`src/rtl/pipeline_hazard_ctrl.sv`:
```
// rtl/pipeline_hazard_ctrl.sv - stall/flush sequencer for a 5-stage RV32I pipeline
// Memory stalls outrank redirects, which outrank load-use stalls; counters saturate.
module pipeline_hazard_ctrl #(
  parameter int MEM_TIMEOUT = 16,
  parameter int CNT_W       = 32
) (
  input  logic             clk,
  input  logic             rst_n,
  input  logic [4:0]       rs1_id,
  input  logic [4:0]       rs2_id,
  input  logic             uses_rs1_id,
  input  logic             uses_rs2_id,
  input  logic [4:0]       rd_ex,
  input  logic             mem_read_ex,
  input  logic             branch_taken_mem,
  input  logic             jump_mem,
  input  logic             mem_read_mem,
  input  logic             mem_write_mem,
  input  logic             dmem_ack,
  output logic             pc_en,
  output logic             if_id_en,
  output logic             id_ex_en,
  output logic             ex_mem_en,
  output logic             mem_wb_en,
  output logic             if_id_flush,
  output logic             id_ex_flush,
  output logic             ex_mem_flush,
  output logic             mem_wb_flush,
  output logic             dmem_req,
  output logic             mem_err,
  output logic [CNT_W-1:0] stall_cnt,
  output logic [CNT_W-1:0] flush_cnt
);

  localparam int WW = $clog2(MEM_TIMEOUT);
  localparam logic [WW-1:0] WAIT_LAST = WW'(MEM_TIMEOUT - 1);

  typedef enum logic {RUN = 1'b0, MEM_WAIT = 1'b1} state_t;

  state_t        state;
  logic [WW-1:0] wait_cnt;
  logic          mem_op;
  logic          in_wait;
  logic          mem_stall;
  logic          timeout;
  logic          redirect;
  logic          load_use;

  always_comb begin
    mem_op    = mem_read_mem | mem_write_mem;
    in_wait   = (state == MEM_WAIT);
    timeout   = in_wait && !dmem_ack && (wait_cnt == WAIT_LAST);
    // wait_cnt stays 0 in RUN, so the first stalled cycle enters MEM_WAIT at 1
    mem_stall = !dmem_ack && ((!in_wait && mem_op) || (in_wait && (wait_cnt != WAIT_LAST)));
    redirect  = !mem_stall && (branch_taken_mem || jump_mem);
    load_use  = !mem_stall && !redirect && mem_read_ex && (rd_ex != 5'd0) &&
                ((uses_rs1_id && (rs1_id == rd_ex)) || (uses_rs2_id && (rs2_id == rd_ex)));

    // Gating with rst_n makes every control output drop the moment reset asserts
    pc_en        = rst_n && !mem_stall && !load_use;
    if_id_en     = rst_n && !mem_stall && !load_use;
    id_ex_en     = rst_n && !mem_stall;
    ex_mem_en    = rst_n && !mem_stall;
    mem_wb_en    = rst_n;
    if_id_flush  = rst_n && redirect;
    id_ex_flush  = rst_n && (redirect || load_use);
    ex_mem_flush = rst_n && redirect;
    mem_wb_flush = rst_n && mem_stall;
    dmem_req     = rst_n && (in_wait || mem_op);
  end

  always_ff @(posedge clk or negedge rst_n) begin
    if (!rst_n) begin
      state     <= RUN;
      wait_cnt  <= '0;
      mem_err   <= 1'b0;
      stall_cnt <= '0;
      flush_cnt <= '0;
    end else begin
      if (mem_stall) begin
        state    <= MEM_WAIT;
        wait_cnt <= wait_cnt + 1'b1;
      end else begin
        state    <= RUN;
        wait_cnt <= '0;
      end
      if (timeout) begin
        mem_err <= 1'b1;
      end
      if (!pc_en && (stall_cnt != '1)) begin
        stall_cnt <= stall_cnt + 1'b1;
      end
      if (redirect && (flush_cnt != '1)) begin
        flush_cnt <= flush_cnt + 1'b1;
      end
    end
  end

endmodule

```
`config.mk`:
```
export PLATFORM = asap7
export DESIGN_NAME = pipeline_hazard_ctrl
export DESIGN_NICKNAME = d
export VERILOG_FILES = /design/src/rtl/pipeline_hazard_ctrl.sv
export SDC_FILE = /design/constraint.sdc
export NUM_CORES = 1
export LEC_CHECK = 0
export BUFFER_PORTS_ARGS = -buffer_cell BUFx2_ASAP7_75t_R
export CAP_MARGIN = 0
export CORE_UTILIZATION = 49
export CORNER = WC
export CTS_CLUSTER_DIAMETER = 50
export CTS_CLUSTER_SIZE = 24
export DETAILED_ROUTE_END_ITERATION = 10
export PLACE_DENSITY = 0.82
export SYNTH_ARGS = -nofsm -noshare
export SYNTH_HDL_FRONTEND = slang
export SYNTH_SLANG_ARGS = --single-unit
```
`constraint.sdc`:
```
# times in ps, capacitances in fF
create_clock -name clk -period 1295 [get_ports clk]
set_clock_uncertainty 15 [all_clocks]
set_input_delay 194.25 -clock clk [delete_from_list [all_inputs] [get_ports clk]]
set_output_delay 194.25 -clock clk [all_outputs]
set_load 5 [all_outputs]
```
# Yosys cells after proc, flatten, opt, wreduce, memory -nomap -nowiden
# Index checks and enable logic that the tools add are counted.
# totals
output_inout_bits	75
register_bits	70
wordCells	49
input_bits	25
# op_classes
n_reduce_logical	32
eq_ne	6
addsub	3
bitwise	1
mux	2
# ops
operator	count
32-bit by 1-bit adder with 32-bit output (second input constant)	2
32-bit != test (second input constant)	2
1-bit logical AND	20
5-bit equality test	2
1-bit logical NOT	6
1-bit logical OR	5
5-bit nonzero test	1
4-bit by 1-bit adder with 4-bit output (second input constant)	1
4-bit equality test (second input constant)	1
4-bit two-way mux	1
4-bit != test (second input constant)	1
1-bit two-way mux	1
1-bit bitwise OR	1

# Longest topological paths before layout
# Gate-level depths: netlist of the first run.
# depth
word_depth	15
depth_mapped	11
ltp_nobuf	7

# Worst setup path before layout of the first run
# No wires, ideal clock.
# synth_path
path_kind	input-to-output
start	input port mem_read_mem
end	output port pc_en
t_required_ps	1085.8
slack_ps	566.2
t_arrival_ps	519.5
stages	7
n_path_buf	2
cell_sequence	OR2x2 OA211x2 BUFx2 OR2x2 OR2x2 INVx1 BUFx2
# synth_between
elab_chain_cells	13
word_cells_on_any_way	14
classes_between	bitwise: 1; reduce/logical: 13
# synth_rtl
element	line_no	source
start: declaration	17	input logic mem_read_mem,
1-bit bitwise OR *	50	mem_op = mem_read_mem | mem_write_mem;
1-bit logical AND *	54	mem_stall = !dmem_ack && ((!in_wait && mem_op) || (in_wait && (wait_cnt != WAIT_LAST)));
1-bit logical OR *	54	
1-bit logical AND *	54	
named net mem_stall	44	logic mem_stall;
1-bit logical NOT *	-	
1-bit logical AND	55	redirect = !mem_stall && (branch_taken_mem || jump_mem);
1-bit logical NOT	56	load_use = !mem_stall && !redirect && mem_read_ex && (rd_ex != 5'd0) &&
1-bit logical AND (4 in series)	56	
1-bit logical NOT	-	
1-bit logical AND *	-	
end: declaration	20	output logic pc_en,
# Mark *: on every way through the listed nets, which the timed path passes. The rest lies on a longest branch.

# Worst setup path in the final report of the first run
# layout_path
start	register stall_cnt[2]
end	register stall_cnt[23]
# layout_between
elab_chain_cells	2
word_cells_on_any_way	3
classes_between	add/sub: 1; eq/ne: 1; reduce/logical: 1
# layout_rtl
element	line_no	source
start: declaration	31	output logic [CNT_W-1:0] stall_cnt,
start signal: assignment	91	stall_cnt <= stall_cnt + 1'b1;
parallel branches: the longest is 2 deep, another holds 32-bit by 1-bit adder with 32-bit output	-	
# Several ways; the timed one is not identified.
# A chain may end at the register's enable or synchronous reset.

==> run summary, run 1 <==
Status -> completed
CTS tree -> built
Vias in the first global route -> 3689
Largest cells by area after synthesis -> DFFASRHQNx1 (49%), XNOR2x2 (12%), INVx1 (6.0%)
DP HPWL -> 822.9 um
Worst Hold Class -> register to register
Slew Viols, Final -> 0
Synth Instances -> 365
Slew @ Worst Pin -> 203.9 ps
Critical-path cell list -> OR5x1 > OR5x1 > OR4x1 > OR2x2 > OAI21x1 > BUFx2 > NOR3x1 > XNOR2x2
Post-CTS sizing -> 0
Largest net degree at the start of global routing -> 44
Mapped Area -> 54.47 um^2
Post CTS Setup Buffer Count -> 0
Crit path required time -> 1347 ps
WS Path Type -> register to register
Final GP Congestion -> 0.5461
Slowest stage delay, CP -> 124 ps
CORE AREA -> 107.5 um^2
Filler instances -> 563
Synth cell types -> 34
Kind of end point of the critical path -> register
Footprint of the multi-input gates -> 23.37 um^2
Register bit total from synthesis -> 70
P&R area growth vs syn -> 24.09%
Starting DRT DRC Count -> 128
Grt total ovfl -> 0
Crit path DAT -> 848 ps
Slowest-stage cell, CP -> DFFASRHQNx1
Register area share after synthesis -> 48.72%
Tmin final -> 795.2 ps
Yosys top cell area share -> 48.72%
CP delay by family, top -> simple AND/OR/NAND/NOR gates
Pre-antenna DRT Iters -> 3
VDD IR-drop max -> 1.363 mV
Overall Power -> 0.0001575 W
Ports -> 100
Syn avg cell area -> 0.1492 um^2
Max Cap Viol -> 0
Clk Latency, worst-skew pair -> 96 ps
Worst-path clk slew -> 51 ps
Routed vias/inst -> 6.113
Setup_tns -> 0 ps
Rel. slew slack -> 36.30%
CTS Hold Bufs -> 0
Chip width -> 12.54 um
Pre-CTS setup slack -> 510.5 ps
Clock sink count -> 70
Fin. Hold Viols -> 0
Most frequent cell on the critical path -> OR5x1
Leak -> 660.3 nW
M2 WL -> 357 um
CTS Buffer Depth -> 2
Commonest non-fill, non-tap cell in the layout -> BUFx2
WL M4 -> 102 um
Seq. cell area -> 26.54 um^2
Share of cells above drive strength 1 -> 38.43%
YS warnings -> 1
WHS -> 63.85 ps
Vias -> 3741
RSZ-0062 raised after global routing -> false
Starting Density -> 50.68%
Clk root buf -> BUFx2
M3 routed WL -> 508 um
Crit path max fanout -> 17
Core Rows -> 38
DR WL/cell -> 1.676 um
Most frequent cells in the layout -> BUFx2 (110), INVx1 (75), DFFASRHQNx1 (70), TIEHIx1 (70), XNOR2x2 (40)
Port Buffer Count -> 99
DR DRC count -> 0
Final Setup Violations -> 0
P per Cell Area -> 2330 nW/um^2
Die area -> 157.3 um^2
Worst path bufs/invs -> 1
Final worst slack -> 499.8 ps
Fmax -> 1258 MHz
Post-synth top area cell -> DFFASRHQNx1
Final net count -> 556
Die Span Y -> 12.54 um
First-pass GRT wire length -> 1700 um
Post-route ant nets -> 0
Total Wirelength -> 1026 um
N_diodes -> 0
Worst setup SP type -> register
H-tree depth -> 3
CTS buffer count -> 9
Final period util -> 61.40%
Overall Global Routing Usage -> 8.197%
==> path summary, 6_finish.rpt <==
| kind | startpoint | end | slack (ps) | cells past startpoint |
|---|---|---|---|---|
| hold / removal | mem_err | mem_err | 64 | 1 |
| max in group asynchronous | rst_n | stall_cnt[6] | 955 | 2 |
| setup reg to reg | stall_cnt[2] | stall_cnt[23] | 500 | 8 |
| min in group asynchronous | rst_n | stall_cnt[21] | 105 | 1 |
| hold reg to reg | mem_err | mem_err | 64 | 1 |
| setup / recovery | stall_cnt[2] | stall_cnt[23] | 500 | 8 |
==> kinds of logic after synthesis <==
group           share of synthesized area (%)
flops                                   48.72
simple gates                            21.47
compound gates                          8.110
other cells                           0.08030
buf+inv                                 8.298
xor+xnor                                13.33
==> metal layers <==
metal / part of all wire (%) / global-route usage, % / up-vias
M7: 0 / 0 / -
M6: 0 / 0 / 0
M5: 5.6 / 4.247 / 0
M4: 9.9 / 3.172 / 68
M3: 50 / 16.31 / 228
M2: 35 / 16.74 / 2004
M1: - / - / 1441
==> metrics by stage <==
stage / cells / instance area, um^2 / utilization, %
6_report: 612 / 67.59 / 62.89
5_1_grt: 612 / 67.59 / 62.89
4_1_cts: 612 / 67.59 / 62.89
3_5_place_dp: 596 / 65.84 / 61.26
3_3_place_gp: 596 / 65.84 / 61.26
2_1_floorplan: 434 / 57.49 / -
==> worst register-to-register path, delay by kind of cell (launching register included) <==
family / cells / stage delay, ps
and+or+nand+nor: 5 / 421
DFF: 1 / 124
buffers and inverters: 1 / 105
xor gates and xnor gates: 1 / 53
AOI/OAI and AO/OA: 1 / 51
==> cell usage after synthesis <==
cell / n
AND2x2: 15
AND3x1: 3
AND4x1: 2
AND5x1: 1
AO21x1: 1
AO32x1: 1
AOI21x1: 6
AOI22x1: 1
BUFx2: 11
BUFx3: 2
BUFx4f: 1
BUFx6f: 1
DFFASRHQNx1: 70
INVx1: 75
NAND2x1: 4
NOR2x1: 13
NOR3x1: 3
OA211x2: 2
OA21x2: 9
OA222x2: 1
OA22x2: 2
OAI21x1: 15
OR2x2: 11
OR2x4: 1
OR3x1: 29
OR3x2: 1
OR4x1: 23
OR4x2: 4
OR5x1: 10
OR5x2: 1
TIEHIx1: 1
XNOR2x1: 3
XNOR2x2: 40
XOR2x2: 2
==> flip-flops by register name (all words and copies together), names as in the netlist <==
name and cells:
flush_cnt 32, in_wait 1, stall_cnt 32, wait_cnt 4, mem_err 1
==> layout make-up <==
class | count | share of cell area, %
clock buffer | 15 | 2.459
inverter | 75 | 4.853
sequential | 70 | 39.26
timing repair buffer | 101 | 10.91
clock inverter | 1 | 0.1294
tap | 76 | 3.279
tie | 70 | 4.530
multi-input combinational | 204 | 34.58
==> power by group <==
group / switching [W] / internal (W) / total, W / leakage (nW)
sequential: 0.00000967 / 0.0000537 / 0.0000635 / 172
clock: 0.0000169 / 0.0000175 / 0.0000344 / 29.2
combinational: 0.0000339 / 0.0000251 / 0.0000595 / 459
total: 0.0000605 / 0.0000963 / 0.000157 / 660
(Power assumes the default switching activity.)
==> inputs of run 2 (changes only) <==
clock period = 740 ps   (was 1295 ps; I/O delays follow)
==> run summary, run 2 (synthesized netlist as in run 1, its figures left out) <==
Seq. cell area -> 26.54 um^2
Die area -> 157.3 um^2
R2R setup slack -> 39 ps
FF-to-FF path depth -> 7
RSZ-0062 raised after global routing -> false
Vias in the first global route -> 3641
Starting Density -> 50.68%
Worst Hold Class -> primary input to register
Crit path DAT -> 753 ps
Footprint of the multi-input gates -> 23.37 um^2
WS Path Type -> register to register
Crit path max fanout -> 7
CTS tree -> built
VDD IR-drop max -> 2.100 mV
Post-DP Area -> 66.18 um^2
CTS buffer count -> 9
Grt total ovfl -> 0
Port Buffer Count -> 99
Fin. Hold Viols -> 0
Ports -> 100
Final worst slack -> 38.93 ps
Pre-antenna DRT Iters -> 4
Commonest non-fill, non-tap cell in the layout -> BUFx2
Vias -> 3772
Cell area after layout -> 68.07 um^2
First-pass GRT wire length -> 1678 um
Final period util -> 94.74%
Top flop regs -> flush_cnt x32, stall_cnt x32, wait_cnt x4
Post CTS Setup Buffer Count -> 0
Die Span Y -> 12.54 um
CTS Buffer Depth -> 2
Most frequent cells in the layout -> BUFx2 (111), INVx1 (75), DFFASRHQNx1 (70), TIEHIx1 (70), XNOR2x2 (40)
Crit path required time -> 792 ps
Rel. slew slack -> 46.81%
Starting DRT DRC Count -> 135
Chip width -> 12.54 um
Final net count -> 560
Total Wirelength -> 1018 um
Final Setup Violations -> 0
Worst setup SP type -> register
Setup_tns -> 0 ps
Final GP Congestion -> 0.5438
Filler instances -> 557
Overall Global Routing Usage -> 8.112%
Post-route ant nets -> 0
P&R area growth vs syn -> 24.97%
Clock sink count -> 70
Layout Utilization -> 63.33%
Tmin final -> 701.1 ps
DR WL/cell -> 1.653 um
H-tree depth -> 3
Pre-CTS setup slack -> 45.36 ps
Overall Power -> 0.0002774 W
Leak -> 670.2 nW
Worst-path clk slew -> 49 ps
Kind of end point of the critical path -> register
Slew @ Worst Pin -> 170.2 ps
DR DRC count -> 0
CORE AREA -> 107.5 um^2
N_diodes -> 0
Clk root buf -> BUFx2
P per Cell Area -> 4076 nW/um^2
Slew Viols, Final -> 0
Clk Latency, worst-skew pair -> 96 ps
Status -> completed
Core Rows -> 38
Max Cap Viol -> 0
Share of cells above drive strength 1 -> 38.89%
DP HPWL -> 807.8 um
Fmax -> 1426 MHz
Largest net degree at the start of global routing -> 74
Routed vias/inst -> 6.123
Hold path depth -> 3
-- run 2: area by class of cell --
type / count / area share (%)
Clock buffer: 15 / 2.549
Clock inverter: 1 / 0.1285
Inverter: 75 / 4.819
Multi-Input combinational cell: 204 / 34.33
Sequential cell: 70 / 38.98
Tap cell: 76 / 3.256
Tie cell: 70 / 4.498
Timing Repair Buffer: 105 / 11.44
-- run 2: final timing paths --
path                               from       endpoint
max                        flush_cnt[0]  flush_cnt[29]
min                            dmem_ack        mem_err
max reg2reg                flush_cnt[0]  flush_cnt[29]
min reg2reg                     mem_err        mem_err
max in group asynchronous         rst_n    wait_cnt[2]
min in group asynchronous         rst_n  stall_cnt[31]
-- run 2: worst max-delay path: stages (launching register included) --
cell and delay [ps]:
DFFASRHQNx1 126, OR5x2 108, OR5x1 99, OR5x1 78
OR3x2 72, OR3x1 79, OR4x1 74, XNOR2x1 22
-- run 2: metrics by stage --
| step | std cells | hold WS, ps |
|---|---|---|
| after global placement | 599 | 66.19 |
| after global routing | 616 | 17.03 |
| final | 616 | 28.98 |
| after CTS | 616 | 23.05 |
| after detailed placement | 599 | 66.90 |
| after floorplan | 434 | 62.23 |
-- run 2: repair_timing --
action                                  CTS  global route
hold endpoints to repair                  1             0
resized for setup                         0             0
endpoints found under the setup margin    0             0
hold buffers                              1             0
-- run 2: metal layers --
layer	wire length, um	part of all wire [%]	GRT usage [%]
M5	56	5.5	4.349
M4	101	9.9	3.470
M7	0	0	0
M6	0	0	0
M3	500	49	15.62
M2	360	35	16.71
-- run 2: where the power goes --
part           internal (W)  total (W)  switching, W
Sequential        0.0000939   0.000110     0.0000161
Clock             0.0000322  0.0000616     0.0000294
Combinational     0.0000449   0.000106     0.0000603
Total              0.000171   0.000277      0.000106
